==> config.mk <==
export PLATFORM = ihp-sg13g2
export DESIGN_NAME = multdiv_unit
export DESIGN_NICKNAME = d
export VERILOG_FILES = /design/src/rtl/multdiv_pkg.sv /design/src/rtl/multdiv_signfix.sv /design/src/rtl/multdiv_unit.sv
export SDC_FILE = /design/constraint.sdc
export NUM_CORES = 1
export LEC_CHECK = 0
export BUFFER_PORTS_ARGS = -buffer_cell sg13g2_buf_2
export CORE_MARGIN = 18
export CORE_UTILIZATION = 45
export CTS_CLUSTER_DIAMETER = 60
export DETAILED_ROUTE_END_ITERATION = 10
export GPL_ROUTABILITY_DRIVEN = 1
export MAX_ROUTING_LAYER = Metal4
export RECOVER_POWER = 100
export SYNTH_ARGS = -nofsm -noshare
export SYNTH_HDL_FRONTEND = slang
export SYNTH_SLANG_ARGS = --single-unit
==> constraint.sdc <==
create_clock -name clk -period 3.25 [get_ports clk]
set_input_delay 0.975 -clock clk [delete_from_list [all_inputs] [get_ports clk]]
set_output_delay 0.975 -clock clk [all_outputs]
set_load 0.02 [all_outputs]
==> src/rtl/multdiv_pkg.sv <==
// Shared encodings and constants for the iterative MIPS multiply/divide unit.
package multdiv_pkg;

  // Operation select as presented on the op port.
  typedef enum logic [1:0] {
    OP_MULT  = 2'b00,
    OP_MULTU = 2'b01,
    OP_DIV   = 2'b10,
    OP_DIVU  = 2'b11
  } op_e;

  // Sequencer states: capture, accumulator init, iterate, sign fix-up.
  typedef enum logic [1:0] {
    S_IDLE = 2'b00,
    S_LOAD = 2'b01,
    S_ITER = 2'b10,
    S_FIX  = 2'b11
  } state_e;

  localparam int ITER_COUNT = 32;
  localparam int CNT_W      = $clog2(ITER_COUNT);

  // LO value produced by a divide whose divisor is zero.
  localparam logic [31:0] DIV0_LO = 32'hFFFF_FFFF;

  // True for the two's-complement variants that need magnitude conversion.
  function automatic logic is_signed_op(input op_e op);
    return (op == OP_MULT) || (op == OP_DIV);
  endfunction

endpackage

==> src/rtl/multdiv_signfix.sv <==
// Combinational sign restoration: the core iterates on magnitudes, this block
// turns the raw accumulator back into signed HI/LO values.
module multdiv_signfix #(
  parameter int WIDTH = 32
) (
  input  logic               is_div,
  input  logic               neg_res,
  input  logic               neg_rem,
  input  logic [2*WIDTH-1:0] acc,
  output logic [WIDTH-1:0]   hi,
  output logic [WIDTH-1:0]   lo
);

  logic [2*WIDTH-1:0] prod;
  logic [WIDTH-1:0]   quot;
  logic [WIDTH-1:0]   rem;

  // Multiply negates the whole 64-bit product; divide fixes quotient and remainder independently.
  always_comb begin
    prod = neg_res ? -acc : acc;
    quot = neg_res ? -acc[WIDTH-1:0] : acc[WIDTH-1:0];
    rem  = neg_rem ? -acc[2*WIDTH-1:WIDTH] : acc[2*WIDTH-1:WIDTH];
    if (is_div) begin
      hi = rem;
      lo = quot;
    end else begin
      hi = prod[2*WIDTH-1:WIDTH];
      lo = prod[WIDTH-1:0];
    end
  end

endmodule

==> src/rtl/multdiv_unit.sv <==
// Iterative MIPS multiply/divide unit holding the architectural HI/LO pair.
// One shift-add or restoring shift-subtract step per cycle on operand magnitudes,
// signs reapplied in the FIX state.
module multdiv_unit
  import multdiv_pkg::*;
#(
  parameter int WIDTH = 32
) (
  input  logic             clk,
  input  logic             rst,
  input  logic             start,
  input  logic [1:0]       op,
  input  logic [WIDTH-1:0] rs_data,
  input  logic [WIDTH-1:0] rt_data,
  input  logic             mthi,
  input  logic             mtlo,
  input  logic [WIDTH-1:0] wdata,
  output logic             busy,
  output logic             done,
  output logic [WIDTH-1:0] hi,
  output logic [WIDTH-1:0] lo
);

  state_e               state_q, state_d;
  logic                 is_div_q, is_div_d;
  logic                 neg_res_q, neg_res_d;
  logic                 neg_rem_q, neg_rem_d;
  logic                 div0_q, div0_d;
  logic [WIDTH-1:0]     a_q, a_d;
  logic [WIDTH-1:0]     b_q, b_d;
  logic [WIDTH-1:0]     rs_raw_q, rs_raw_d;
  logic [2*WIDTH-1:0]   acc_q, acc_d;
  logic [CNT_W-1:0]     cnt_q, cnt_d;
  logic [WIDTH-1:0]     hi_q, hi_d;
  logic [WIDTH-1:0]     lo_q, lo_d;
  logic                 done_q, done_d;

  logic                 sign_a;
  logic                 sign_b;
  logic [WIDTH:0]       mul_sum;
  logic [2*WIDTH-1:0]   mul_next;
  logic [2*WIDTH:0]     div_shift;
  logic [WIDTH:0]       div_trial;
  logic [2*WIDTH-1:0]   div_next;
  logic [WIDTH-1:0]     fix_hi;
  logic [WIDTH-1:0]     fix_lo;

  multdiv_signfix #(.WIDTH(WIDTH)) u_signfix (
    .is_div  (is_div_q),
    .neg_res (neg_res_q),
    .neg_rem (neg_rem_q),
    .acc     (acc_q),
    .hi      (fix_hi),
    .lo      (fix_lo)
  );

  // One iteration step of each algorithm; a non-negative trial difference sets the quotient bit.
  always_comb begin
    sign_a    = is_signed_op(op_e'(op)) & rs_data[WIDTH-1];
    sign_b    = is_signed_op(op_e'(op)) & rt_data[WIDTH-1];
    mul_sum   = {1'b0, acc_q[2*WIDTH-1:WIDTH]} + {1'b0, (acc_q[0] ? a_q : '0)};
    mul_next  = {mul_sum, acc_q[WIDTH-1:1]};
    div_shift = {acc_q, 1'b0};
    div_trial = div_shift[2*WIDTH:WIDTH] - {1'b0, b_q};
    if (!div_trial[WIDTH]) begin
      div_next = {div_trial[WIDTH-1:0], div_shift[WIDTH-1:1], 1'b1};
    end else begin
      div_next = div_shift[2*WIDTH-1:0];
    end
  end

  // Sequencer, operand capture and HI/LO update.
  always_comb begin
    state_d   = state_q;
    is_div_d  = is_div_q;
    neg_res_d = neg_res_q;
    neg_rem_d = neg_rem_q;
    div0_d    = div0_q;
    a_d       = a_q;
    b_d       = b_q;
    rs_raw_d  = rs_raw_q;
    acc_d     = acc_q;
    cnt_d     = cnt_q;
    hi_d      = hi_q;
    lo_d      = lo_q;
    done_d    = 1'b0;
    case (state_q)
      S_IDLE: begin
        if (start) begin
          is_div_d  = op[1];
          neg_res_d = sign_a ^ sign_b;
          neg_rem_d = sign_a;
          div0_d    = (rt_data == '0);
          a_d       = sign_a ? -rs_data : rs_data;
          b_d       = sign_b ? -rt_data : rt_data;
          rs_raw_d  = rs_data;
          state_d   = S_LOAD;
        end else begin
          if (mthi) hi_d = wdata;
          if (mtlo) lo_d = wdata;
        end
      end
      S_LOAD: begin
        acc_d   = {{WIDTH{1'b0}}, (is_div_q ? a_q : b_q)};
        cnt_d   = '0;
        state_d = S_ITER;
      end
      S_ITER: begin
        acc_d = is_div_q ? div_next : mul_next;
        cnt_d = cnt_q + CNT_W'(1);
        if (cnt_q == CNT_W'(ITER_COUNT - 1)) state_d = S_FIX;
      end
      S_FIX: begin
        if (is_div_q && div0_q) begin
          hi_d = rs_raw_q;
          lo_d = DIV0_LO;
        end else begin
          hi_d = fix_hi;
          lo_d = fix_lo;
        end
        done_d  = 1'b1;
        state_d = S_IDLE;
      end
      default: state_d = S_IDLE;
    endcase
  end

  // State register; reset abandons any operation in flight and clears HI/LO.
  always_ff @(posedge clk) begin
    if (rst) begin
      state_q   <= S_IDLE;
      is_div_q  <= 1'b0;
      neg_res_q <= 1'b0;
      neg_rem_q <= 1'b0;
      div0_q    <= 1'b0;
      a_q       <= '0;
      b_q       <= '0;
      rs_raw_q  <= '0;
      acc_q     <= '0;
      cnt_q     <= '0;
      hi_q      <= '0;
      lo_q      <= '0;
      done_q    <= 1'b0;
    end else begin
      state_q   <= state_d;
      is_div_q  <= is_div_d;
      neg_res_q <= neg_res_d;
      neg_rem_q <= neg_rem_d;
      div0_q    <= div0_d;
      a_q       <= a_d;
      b_q       <= b_d;
      rs_raw_q  <= rs_raw_d;
      acc_q     <= acc_d;
      cnt_q     <= cnt_d;
      hi_q      <= hi_d;
      lo_q      <= lo_d;
      done_q    <= done_d;
    end
  end

  assign busy = (state_q != S_IDLE);
  assign done = done_q;
  assign hi   = hi_q;
  assign lo   = lo_q;

endmodule

==> out/qor.log, run 1 <==
[status] outcome finished clean
[sta] fin crit share 92.7%
[synthesis] dominant synthesized flop cell sg13g2_dfrbpq_1
[power_and_ir_drop] switching share of power 22.8%
[synthesis] sequential-to-total area share from yosys stat 31.6%
[sta] Fmax 332 MHz
[worst_setup_path] worst r2r src acc_q[0]
[drt] Vias per Instance 6.41
[clocking] number of gates given a new drive strength after cts 0
[worst_setup_path] depth of the most critical reg-to-reg path 16
[drt] total detailed-routing wirelength 100 mm
[sta] largest clock skew in the final design 0.00680 ns
[synthesis] share of synthesized area spent on multiplexers 2.25%
[drt] Detailed Routing Iterations Pass 1 7
[synthesis] area share of the largest cell type after synthesis 31.6%
[power_and_ir_drop] Sw Pwr 0.00207 W
[synthesis] Netlist Area Pre-Place 36400 sq um
[worst_setup_path] required time at the worst-slack endpoint 3.41 ns
[worst_setup_path] Cell Chain, Critical Path buf_2 -> nor4_1 -> and4_1 -> nand4_1 -> nor4_2 -> nand4_1 -> nor4_2 -> nand2_2 -> or4_1 -> or4_1 -> a21oi_1 -> a21oi_2 -> inv_2
[floorplan] Placement Rows 75
[grt] global route overflow 0
[sta] Hold Vio Cnt, Final 0
[synthesis] flip-flop and latch count after synthesis 235
[worst_setup_path] Worst Path Class, Setup primary input to flop
[sta] slew at the pin closest to its max-slew limit 0.697 ns
[clocking] Clock Tree Buf Depth 3
[drt] number of remaining DRC errors 0
[clocking] clock-pin transition on the worst setup and hold timing paths 0.02 ns
[power_and_ir_drop] clock share of power 38.8%
[worst_setup_path] crit path from rt_data[0]
[drt] via count 20.8k
[power_and_ir_drop] Logic pwr share 13.4%
[synthesis] most numerous cell in the Yosys netlist sg13g2_nor2_1
[placement] count of buffers from port buffering 168
[drt] iteration-0 DRC count of the detailed router 1725
[grt] pin count of the biggest net entering global routing 9
[grt] GR Util All Layers 17.2%
[grt] first-pass GRT wire length 148 mm
[finish] final net count 3327
[sta] max-fanout violation count 0
[floorplan] I/O pin count 169
[worst_setup_path] element type at the critical path start primary input
[floorplan] full die area 103000 sq um
[synthesis] Compound-Gate Fraction of Synth Area 19.3%
[clocking] CTS Root Cell sg13g2_buf_16
[clocking] CTS sink cnt 235
[clocking] htree depth 3
[clocking] TritonCTS clock tree built
[clocking] hold bufs inserted after CTS 0
[synthesis] Yosys warning count 1
[worst_setup_path] CP Capture Point b_q[31]
[sta] final count of negative-setup-slack endpoints 0
[synthesis] leading post-synthesis cells by cell area sg13g2_dfrbpq_1 (32%), sg13g2_nor2_1 (7.7%), sg13g2_a21oi_1 (6.3%)
[finish] fill cell total of the finished layout 4890
[grt] antenna violations before repair 0
[sta] accumulated negative setup slack 0 ns
[clocking] total clock buffers created by CTS 48
[power_and_ir_drop] part of the total power dissipated in sequential elements 47.8%
[worst_setup_path] worst-path fanout max 5
[clocking] clock network latency to the later pin of the worst-skew pair 0.27 ns
[finish] share of final-layout standard cells stronger than drive strength 1 5.64%
[synthesis] per-instance average area after synthesis 12.6 sq um
[synthesis] share of the synthesized netlist area taken by xor and xnor gates 8.80%
[synthesis] ranking of synthesized cells by instance count sg13g2_nor2_1 (387), sg13g2_buf_1 (308), sg13g2_nand2_1 (283)
[worst_setup_path] highest cell delay on the worst timing path 0.28 ns
[floorplan] core region area 80600 sq um
[sta] unrepaired setup endpoints after global routing no
[power_and_ir_drop] design internal power 0.00699 W
[power_and_ir_drop] power density over the cells 222 nW/um^2
[sta] max-slew violations 0
[worst_setup_path] worst flop-to-flop path endpoint acc_q[58]
[synthesis] largest family of logic cells by synthesized area simple AND/OR/NAND/NOR gates
[floorplan] number of tapcells 0
[drt] average detailed-routed wire length per instance 30.8 um
[floorplan] Die Span Y 321 um
[worst_setup_path] data arrival time at the worst-slack endpoint 3.17 ns
[power_and_ir_drop] peak supply drop 7.09 mV
[run] Max Cap Violations 0
[synthesis] Synth area leader sg13g2_dfrbpq_1
[floorplan] Die X-Extent 321 um
[clocking] post-CTS setup buffer count 0
[floorplan] Initial Util 45.2%
[worst_setup_path] worst-path cell with the longest stage delay sg13g2_and4_1
[grt] number of global-route vias before repair 20.2k
[synthesis] simple-gate share of the synthesized area 26.8%
[finish] Final Util 50.6%
[power_and_ir_drop] static leakage 2650 nW
[finish] total inserted antenna cells 0
[placement] HPWL Detailed 83.0 mm
[finish] synthesis-to-finish area growth 11.7%
[hold_path] path category of the worst min-delay check flop to flop
[drt] Routed Antenna Nets 0
[sta] worst relative slew slack 72.2%
[placement] GP Congestion 0.714
[worst_setup_path] setup slack of the worst register-to-register path 0.31 ns
[sta] post-route minimum period 3.01 ns
[synthesis] post-synthesis cell count 2889
[synthesis] count of cell types in the netlist 38
[worst_setup_path] sort of element at the end of the critical path flop
## kinds of logic after synthesis
family          count (synthesis)
simple gates                 1157
compound gates                695
buf+inv                       536
flops                         235
xor+xnor                      221
mux                            44
other cells                     1
## worst min path at each step
stage	startpoint	to	slack, ns	cells after the start
2_1_floorplan	div0_q	div0_q	0.27	2
3_3_place_gp	rs_raw_q[24]	rs_raw_q[24]	0.29	2
3_5_place_dp	rs_raw_q[22]	rs_raw_q[22]	0.30	2
4_1_cts	rs_raw_q[22]	rs_raw_q[22]	0.30	2
5_1_grt	rs_raw_q[5]	rs_raw_q[5]	0.32	2
6_report	rs_raw_q[22]	rs_raw_q[22]	0.30	2
## layout make-up
cell class	count	area (sq um)	area share (%)
multi-input cells	2117	20800	51.0
flip-flops and latches	235	11500	28.3
repair buffers	450	3450	8.47
clock buffers	56	2410	5.92
tie cells	235	1710	4.19
inverters	137	749	1.84
clock inverters	17	140	0.343
## critical path: cells and delay by family
family,cells,cell delay [ns]
buf+inv,2,0.11
simple gates,9,1.93
compound gates,2,0.15
## metrics by stage
step / instances / setup WS, ns / total power (W) / instance area, sq um / hold slack [ns]
after global routing: 3247 / 0.0998 / 0.00933 / 40700 / 0.318
final: 3247 / 0.237 / 0.00906 / 40700 / 0.302
after CTS: 3247 / 0.370 / 0.00906 / 40900 / 0.302
after global placement: 3174 / 0.122 / 0.00553 / 38400 / 0.292
after detailed placement: 3174 / 0.0678 / 0.00556 / 38400 / 0.295
after floorplan: 3123 / 0.367 / 0.00517 / 38100 / 0.272
## power groups by stage
| stage | combinational [W] | clock, W | sequential [W] |
|---|---|---|---|
| detailed placement | 0.00120 | 0 | 0.00436 |
| finish | 0.00122 | 0.00351 | 0.00433 |
| CTS | 0.00121 | 0.00352 | 0.00433 |
| global placement | 0.00118 | 0 | 0.00435 |
| global route | 0.00134 | 0.00364 | 0.00435 |
| floorplan | 0.000930 | 0 | 0.00424 |
## layout by cell type (no fill, tap or decap), types with 4 or more instances in the layout
cell type / Yosys / routed
sg13g2_a22oi_1: 57 / 57
sg13g2_mux2_1: 43 / 43
sg13g2_buf_2: 54 / 102
sg13g2_buf_8: 9 / 6
sg13g2_and4_1: 7 / 7
sg13g2_xor2_1: 64 / 64
sg13g2_inv_2: 2 / 4
sg13g2_nand4_1: 22 / 22
sg13g2_o21ai_1: 253 / 253
sg13g2_nor3_1: 146 / 148
sg13g2_tiehi: 1 / 235
sg13g2_buf_1: 308 / 348
sg13g2_or3_1: 4 / 4
sg13g2_nor4_2: 8 / 5
sg13g2_inv_4: 0 / 8
sg13g2_buf_16: 0 / 50
sg13g2_and2_1: 58 / 58
sg13g2_nor2_1: 387 / 389
sg13g2_nand3b_1: 6 / 6
sg13g2_nor3_2: 7 / 5
sg13g2_xnor2_1: 157 / 157
sg13g2_and3_1: 13 / 13
sg13g2_nand3_1: 52 / 52
sg13g2_a21o_1: 37 / 37
sg13g2_a221oi_1: 89 / 89
sg13g2_nor2b_1: 44 / 44
sg13g2_or4_1: 16 / 16
sg13g2_nand2b_1: 36 / 36
sg13g2_dfrbpq_1: 235 / 235
sg13g2_nor4_1: 35 / 38
sg13g2_inv_1: 135 / 142
sg13g2_or2_1: 28 / 28
sg13g2_nand2_1: 283 / 284
sg13g2_a21oi_1: 255 / 258
## state kept, by name (all words and copies together), names as in the netlist
register   flops
b_q           32
neg_res_q      1
state_q        2
hi            32
acc_q         64
done           1
a_q           32
rs_raw_q      31
neg_rem_q      1
lo            32
div0_q         1
cnt_q          5
is_div_q       1
## per-layer routing
layer / global-route usage [%] / vias up / routed length (um)
Metal3: 20.1 / 971 / 44800
Metal2: 29.8 / 9565 / 47700
Metal5: - / - / 0
Metal4: 0.822 / 0 / 7490
Metal1: - / 10290 / -
Power figures use the tool's default switching activity.
==> run 2, diff against run 1 <==
--- a/config.mk
+++ b/config.mk
@@ -6,7 +6,8 @@
 export NUM_CORES = 1
 export LEC_CHECK = 0
 export BUFFER_PORTS_ARGS = -buffer_cell sg13g2_buf_2
-export CORE_MARGIN = 18
+export CAP_MARGIN = 15
+export CORE_MARGIN = 20
 export CORE_UTILIZATION = 45
 export CTS_CLUSTER_DIAMETER = 60
 export DETAILED_ROUTE_END_ITERATION = 10
==> out/qor.log, run 2 (synthesis gave the netlist of run 1 again) <==
[placement] HPWL Detailed 81.6 mm [-1.6%]
[sta] unrepaired setup endpoints after global routing no
[clocking] CTS Root Cell sg13g2_buf_16
[sta] max-slew violations 0 [unchanged]
[worst_setup_path] Worst Path Class, Setup primary input to flop
[finish] synthesis-to-finish area growth 13.5%
[finish] most frequent cells in the layout sg13g2_nor2_1 (389), sg13g2_buf_1 (354), sg13g2_nand2_1 (283), sg13g2_a21oi_1 (257), sg13g2_o21ai_1 (253)
[worst_setup_path] worst-path cell with the longest stage delay sg13g2_nand4_1
[sta] slew at the pin closest to its max-slew limit 0.585 ns [-0.112 ns]
[worst_setup_path] required time at the worst-slack endpoint 3.42 ns [about the same]
[clocking] clock-pin transition on the worst setup and hold timing paths 0.02 ns [about the same]
[grt] first-pass GRT wire length 147 mm [-0.80%]
[sta] worst relative slew slack 76.7% [+4.5 points]
[placement] count of buffers from port buffering 168 [unchanged]
[drt] Metal4 wire length 7.61 mm [+1.7%]
[clocking] post-CTS setup buffer count 0 [unchanged]
[floorplan] full die area 105000 sq um [+2.5%]
[worst_setup_path] Cell Chain, Critical Path buf_2 -> nor4_2 -> and4_1 -> nand4_1 -> nor4_2 -> nand4_1 -> nor4_2 -> nand2_2 -> or4_1 -> or4_1 -> a21oi_1 -> a21oi_2 -> inv_2
[drt] total detailed-routing wirelength 99.2 mm [-0.77%]
[finish] most common library cell in the layout ignoring fill and taps sg13g2_nor2_1
[clocking] htree depth 3 [unchanged]
[sta] max-fanout violation count 0 [unchanged]
[sta] Fmax 328 MHz [-1.3%]
[grt] global route overflow 0 [unchanged]
[sta] PnR worst setup slack 0.197 ns [-0.0406 ns]
[placement] GP Congestion 0.706 [-1.1%]
[hold_path] path category of the worst min-delay check flop to flop
[hold_path] origin of the worst min-delay path rs_raw_q[19]
[worst_setup_path] gate family responsible for the most delay along the worst path simple AND/OR/NAND/NOR gates
[hold_path] hold-critical path depth 2 [unchanged]
[drt] Detailed Routing Iterations Pass 1 5 [-2]
[worst_setup_path] sort of element at the end of the critical path flop
[run] Max Cap Violations 0 [unchanged]
[worst_setup_path] depth of the most critical reg-to-reg path 15 [-1]
[grt] pin count of the biggest net entering global routing 9 [unchanged]
[power_and_ir_drop] post-layout total power 0.00972 W [+7.3%]
[worst_setup_path] worst flop-to-flop path endpoint acc_q[58]
[clocking] clock network latency to the later pin of the worst-skew pair 0.29 ns [+0.02 ns]
[clocking] total clock buffers created by CTS 50 [+4.2%]
[drt] DRT Metal2 WL 46.8 mm [-1.8%]
[finish] final net count 3337 [+0.30%]
[worst_setup_path] worst-path fanout max 5 [unchanged]
[sta] accumulated negative setup slack 0 ns [unchanged]
[drt] number of remaining DRC errors 0 [unchanged]
[worst_setup_path] data arrival time at the worst-slack endpoint 3.22 ns [+0.05 ns]
[sta] post-route minimum period 3.05 ns [+0.0406 ns]
[clocking] Clock Tree Buf Depth 3 [unchanged]
[sta] fin crit share 94.0% [+1.2 points]
[hold_path] end point of the most critical hold path rs_raw_q[19]
[status] outcome finished clean
[drt] Metal3 WL post-DR 44.8 mm [about the same]
[clocking] TritonCTS clock tree built
[drt] average detailed-routed wire length per instance 30.4 um [-1.3%]
[finish] total area of sequential cells 11500 sq um [unchanged]
[worst_setup_path] setup slack of the worst register-to-register path 0.30 ns [about the same]
[floorplan] Initial Util 45.9% [+0.61 points]
[drt] Vias per Instance 6.45 [+0.55%]
[drt] via count 21.1k [+1.1%]
[power_and_ir_drop] peak supply drop 12.5 mV [+76%]
[finish] fill cell total of the finished layout 4765 [-2.6%]
[worst_setup_path] worst r2r src acc_q[0]
[finish] register with the most flip-flops acc_q
[sta] worst hold slack 0.300 ns [-0.00106 ns]
[clocking] CTS sink cnt 235 [unchanged]
[floorplan] I/O pin count 169 [unchanged]
[placement] Post-Place Worst Slack -0.0737 ns [-0.141 ns]
[drt] Routed Antenna Nets 0 [unchanged]
[finish] max FFs per register 64 [unchanged]
[drt] uppermost layer routed Metal4
[clocking] number of gates given a new drive strength after cts 0 [unchanged]
[grt] antenna violations before repair 0 [unchanged]
[sta] largest clock skew in the final design 0.00709 ns [+0.000287 ns]
[finish] total inserted antenna cells 0 [unchanged]
[floorplan] Die X-Extent 325 um [+1.2%]
[grt] GR Util All Layers 16.6% [-0.63 points]
[grt] number of global-route vias before repair 20.1k [-0.30%]
[floorplan] core region area 79500 sq um [-1.3%]
[worst_setup_path] buffer and inverter count on the worst path 2 [unchanged]
[worst_setup_path] most frequent cell on the critical path sg13g2_nor4_2
[finish] share of final-layout standard cells stronger than drive strength 1 6.13% [+0.49 points]
[finish] area used by multi-input combinational logic 20800 sq um [about the same]
[floorplan] number of tapcells 0 [unchanged]
[sta] Hold Vio Cnt, Final 0 [unchanged]
[power_and_ir_drop] static leakage 2560 nW [-3.3%]
[floorplan] Die Span Y 325 um [+1.2%]
[drt] iteration-0 DRC count of the detailed router 1507 [-13%]
[floorplan] Placement Rows 74 [-1.3%]
[clocking] hold bufs inserted after CTS 0 [unchanged]
[sta] final count of negative-setup-slack endpoints 0 [unchanged]
[worst_setup_path] highest cell delay on the worst timing path 0.30 ns [+0.02 ns]
[worst_setup_path] element type at the critical path start primary input
[power_and_ir_drop] power density over the cells 235 nW/um^2 [+5.7%]
[run 2: area by class of cell]
| type | count | share of cell area [%] |
|---|---|---|
| clock inverters | 14 | 0.281 |
| repair buffers | 458 | 8.49 |
| multi-input cells | 2117 | 50.2 |
| flip-flops and latches | 235 | 27.8 |
| tie cells | 235 | 4.12 |
| inverters | 137 | 1.81 |
| clock buffers | 69 | 7.25 |
[run 2: metrics by stage]
step                      utilization, %  instances  cell area [sq um]
after floorplan                        -       3123              38100
after global routing                52.0       3265              41400
after CTS                           52.3       3265              41600
after global placement              48.4       3182              38500
final                               52.0       3265              41400
after detailed placement            48.4       3182              38500
[run 2: power breakdown]
group          total (W)  internal [W]  switching [W]
logic            0.00121      0.000437       0.000770
registers        0.00433       0.00415       0.000178
clock network    0.00418       0.00297        0.00121
total            0.00972       0.00756        0.00216
[run 2: worst max-delay path by stage]
stage                           from       to  cells after the start
after floorplan           rt_data[1]  b_q[31]                     15
after global placement    rt_data[0]  b_q[31]                     13
after detailed placement  rt_data[0]  b_q[31]                     13
after CTS                 rt_data[0]  b_q[31]                     13
after global routing      rt_data[0]  b_q[31]                     13
final                     rt_data[0]  b_q[31]                     13
[run 2: per-layer routing]
metal / track usage [%] / up-vias
Metal1: - / 10328
Metal2: 28.8 / 9705
Metal3: 19.3 / 1023
Metal4: 0.871 / 0
Metal5: - / -
[run 2: worst register-to-register path: stages, from the launching register on]
cell	delay (ns)
sg13g2_dfrbpq_1	0.24
sg13g2_buf_1	0.22
sg13g2_buf_1	0.21
sg13g2_buf_1	0.21
sg13g2_buf_1	0.21
sg13g2_a21oi_1	0.15
sg13g2_nor2_1	0.12
sg13g2_a22oi_1	0.18
sg13g2_nor3_1	0.22
sg13g2_a21oi_1	0.17
sg13g2_o21ai_1	0.16
sg13g2_nand2_1	0.11
sg13g2_a221oi_1	0.19
sg13g2_mux2_1	0.21
sg13g2_mux2_1	0.13
sg13g2_a21o_1	0.11
==> run 3, diff against run 2 <==
--- a/config.mk
+++ b/config.mk
@@ -7,6 +7,7 @@
 export LEC_CHECK = 0
 export BUFFER_PORTS_ARGS = -buffer_cell sg13g2_buf_2
 export CAP_MARGIN = 15
+export CORE_ASPECT_RATIO = 1.1
 export CORE_MARGIN = 20
 export CORE_UTILIZATION = 45
 export CTS_CLUSTER_DIAMETER = 60
==> out/qor.log, run 3 (synthesis gave the netlist of run 1 again) <==
[status] outcome finished clean
[clocking] CTS Root Cell sg13g2_buf_16
[power_and_ir_drop] power density over the cells 222 nW/um^2 [-5.6%]
[drt] total detailed-routing wirelength 99.9 mm [+0.69%]
[clocking] post-CTS setup buffer count 0 [unchanged]
[sta] slew at the pin closest to its max-slew limit 0.857 ns [+0.272 ns]
[clocking] clock network latency to the later pin of the worst-skew pair 0.28 ns [about the same]
[placement] HPWL Detailed 83.2 mm [+2.0%]
[power_and_ir_drop] peak supply drop 3.73 mV [-70%]
[drt] Routed Antenna Nets 0 [unchanged]
[drt] average detailed-routed wire length per instance 30.9 um [+1.5%]
[finish] max FFs per register 64 [unchanged]
[sta] Hold Vio Cnt, Final 0 [unchanged]
[finish] fill cell total of the finished layout 4851 [+1.8%]
[grt] global route overflow 0 [unchanged]
[hold_path] path category of the worst min-delay check flop to flop
[clocking] htree depth 3 [unchanged]
[worst_setup_path] data arrival time at the worst-slack endpoint 3.25 ns [+0.03 ns]
[clocking] clock-pin transition on the worst setup and hold timing paths 0.03 ns [about the same]
[grt] number of global-route vias before repair 19.8k [-1.5%]
[finish] final net count 3318 [-0.57%]
[sta] post-route minimum period 3.10 ns [+0.0487 ns]
[drt] iteration-0 DRC count of the detailed router 1757 [+17%]
[placement] GP Congestion 0.726 [+2.7%]
[drt] DRT Metal2 WL 49.1 mm [+4.9%]
[finish] most common library cell in the layout ignoring fill and taps sg13g2_nor2_1
[finish] total inserted antenna cells 0 [unchanged]
[worst_setup_path] Worst Path Class, Setup primary input to flop
[grt] first-pass GRT wire length 148 mm [+0.92%]
[floorplan] Die X-Extent 311 um [-4.1%]
[worst_setup_path] sort of element at the end of the critical path flop
[floorplan] core region area 79800 sq um [+0.42%]
[finish] non-filler cells, final 3238 [-0.83%]
[sta] Fmax 322 MHz [-1.6%]
[clocking] number of gates given a new drive strength after cts 0 [unchanged]
[finish] synthesis-to-finish area growth 11.6%
[worst_setup_path] worst flop-to-flop path endpoint hi[16]
[finish] register with the most flip-flops acc_q
[drt] Detailed Routing Iterations Pass 1 5 [unchanged]
[drt] via count 21.1k [+0.44%]
[clocking] total clock buffers created by CTS 45 [-10%]
[sta] fin crit share 95.4% [+1.5 points]
[grt] GR Util All Layers 16.6% [+0.067 points]
[grt] antenna violations before repair 0 [unchanged]
[worst_setup_path] crit path from rs_data[1]
[drt] Metal4 wire length 7.74 mm [+1.7%]
[sta] worst relative slew slack 65.8% [-11 points]
[drt] number of remaining DRC errors 0 [unchanged]
[drt] Metal3 WL post-DR 43.0 mm [-3.9%]
[floorplan] Initial Util 45.7% [-0.19 points]
[power_and_ir_drop] static leakage 2600 nW [+1.7%]
[clocking] CTS sink cnt 235 [unchanged]
[worst_setup_path] CP Capture Point a_q[31]
[grt] pin count of the biggest net entering global routing 9 [unchanged]
[sta] largest clock skew in the final design 0.0124 ns [+0.00529 ns]
[finish] most frequent cells in the layout sg13g2_nor2_1 (389), sg13g2_buf_1 (341), sg13g2_nand2_1 (284), sg13g2_a21oi_1 (257), sg13g2_o21ai_1 (253)
[sta] max-slew violations 0 [unchanged]
[finish] share of final-layout standard cells stronger than drive strength 1 5.59% [-0.54 points]
[worst_setup_path] depth of the most critical reg-to-reg path 12 [-3]
[sta] final count of negative-setup-slack endpoints 0 [unchanged]
[placement] placed cell count 3168 [-0.44%]
[clocking] Clock Tree Buf Depth 3 [unchanged]
[floorplan] Die Span Y 338 um [+4.3%]
[clocking] TritonCTS clock tree built
[run] Max Cap Violations 0 [unchanged]
[sta] unrepaired setup endpoints after global routing no
[floorplan] I/O pin count 169 [unchanged]
[sta] max-fanout violation count 0 [unchanged]
[clocking] hold bufs inserted after CTS 0 [unchanged]
[floorplan] Placement Rows 78 [+5.4%]
[worst_setup_path] worst-path fanout max 5 [unchanged]
[worst_setup_path] worst r2r src acc_q[2]
[worst_setup_path] setup slack of the worst register-to-register path 0.31 ns [about the same]
[floorplan] full die area 105000 sq um [about the same]
[drt] Vias per Instance 6.53 [+1.3%]
[worst_setup_path] required time at the worst-slack endpoint 3.40 ns [-0.02 ns]
[worst_setup_path] element type at the critical path start primary input
[placement] count of buffers from port buffering 168 [unchanged]
[floorplan] number of tapcells 0 [unchanged]
[sta] worst hold slack 0.301 ns [+0.000233 ns]
[run 3: changes by cell type in the layout (fill, tap and decap cells not counted), sizes merged]
cell  change
buf      -28
inv       +1
[run 3: worst min-delay path by stage]
stage	slack, ns	cells past startpoint	start	to
after global placement	0.29	2	rs_raw_q[14]	rs_raw_q[14]
after CTS	0.30	2	rs_raw_q[20]	rs_raw_q[20]
after detailed placement	0.30	2	rs_raw_q[20]	rs_raw_q[20]
after floorplan	0.27	2	div0_q	div0_q
final	0.30	2	lo[19]	lo[19]
after global routing	0.31	2	lo[18]	lo[18]
[run 3: cell type report]
| cell class | count | area (sq um) | area share (%) |
|---|---|---|---|
| timing repair buffer | 444 | 3410 | 8.38 |
| clock inverter | 15 | 107 | 0.263 |
| tie | 235 | 1710 | 4.19 |
| clock buffer | 55 | 2430 | 5.97 |
| inverter | 137 | 749 | 1.84 |
| sequential | 235 | 11500 | 28.3 |
| multi-input combinational | 2117 | 20800 | 51.0 |
[run 3: critical path, stage by stage]
cell and delay (ns):
sg13g2_buf_1 0.10, sg13g2_or4_1 0.29, sg13g2_or4_1 0.20, sg13g2_nor4_1 0.23, sg13g2_nand4_1 0.28, sg13g2_nor4_2 0.19, sg13g2_and4_1 0.28, sg13g2_nand3_1 0.16
sg13g2_nor3_1 0.22, sg13g2_a21o_1 0.17, sg13g2_a21oi_1 0.08, sg13g2_nor2_1 0.08
[run 3: per-layer routing]
metal   vias up  GRT usage [%]  part of all wire, %
Metal4        0          0.575                  7.7
Metal3     1109           18.4                   43
Metal5        -              -                    0
Metal2     9751           30.4                   49
Metal1    10288              -                    -
[run 3: stage by stage]
| step | TNS (ns) | power, W | worst slack, ns | instance area, sq um | utilization (%) |
|---|---|---|---|---|---|
| 2_1_floorplan | 0 | 0.00517 | 0.367 | 38100 | - |
| 3_3_place_gp | 0 | 0.00553 | 0.0322 | 38300 | 48.0 |
| 3_5_place_dp | -0.0648 | 0.00555 | -0.0442 | 38300 | 48.0 |
| 4_1_cts | 0 | 0.00904 | 0.265 | 40900 | 51.2 |
| 6_report | 0 | 0.00903 | 0.148 | 40700 | 51.0 |
| 5_1_grt | 0 | 0.00930 | 0.0304 | 40700 | 51.0 |
[run 3: where the power goes]
part | internal [W] | switching (W)
clock | 0.00241 | 0.00107
combinational | 0.000435 | 0.000773
sequential | 0.00415 | 0.000177
total | 0.00700 | 0.00202
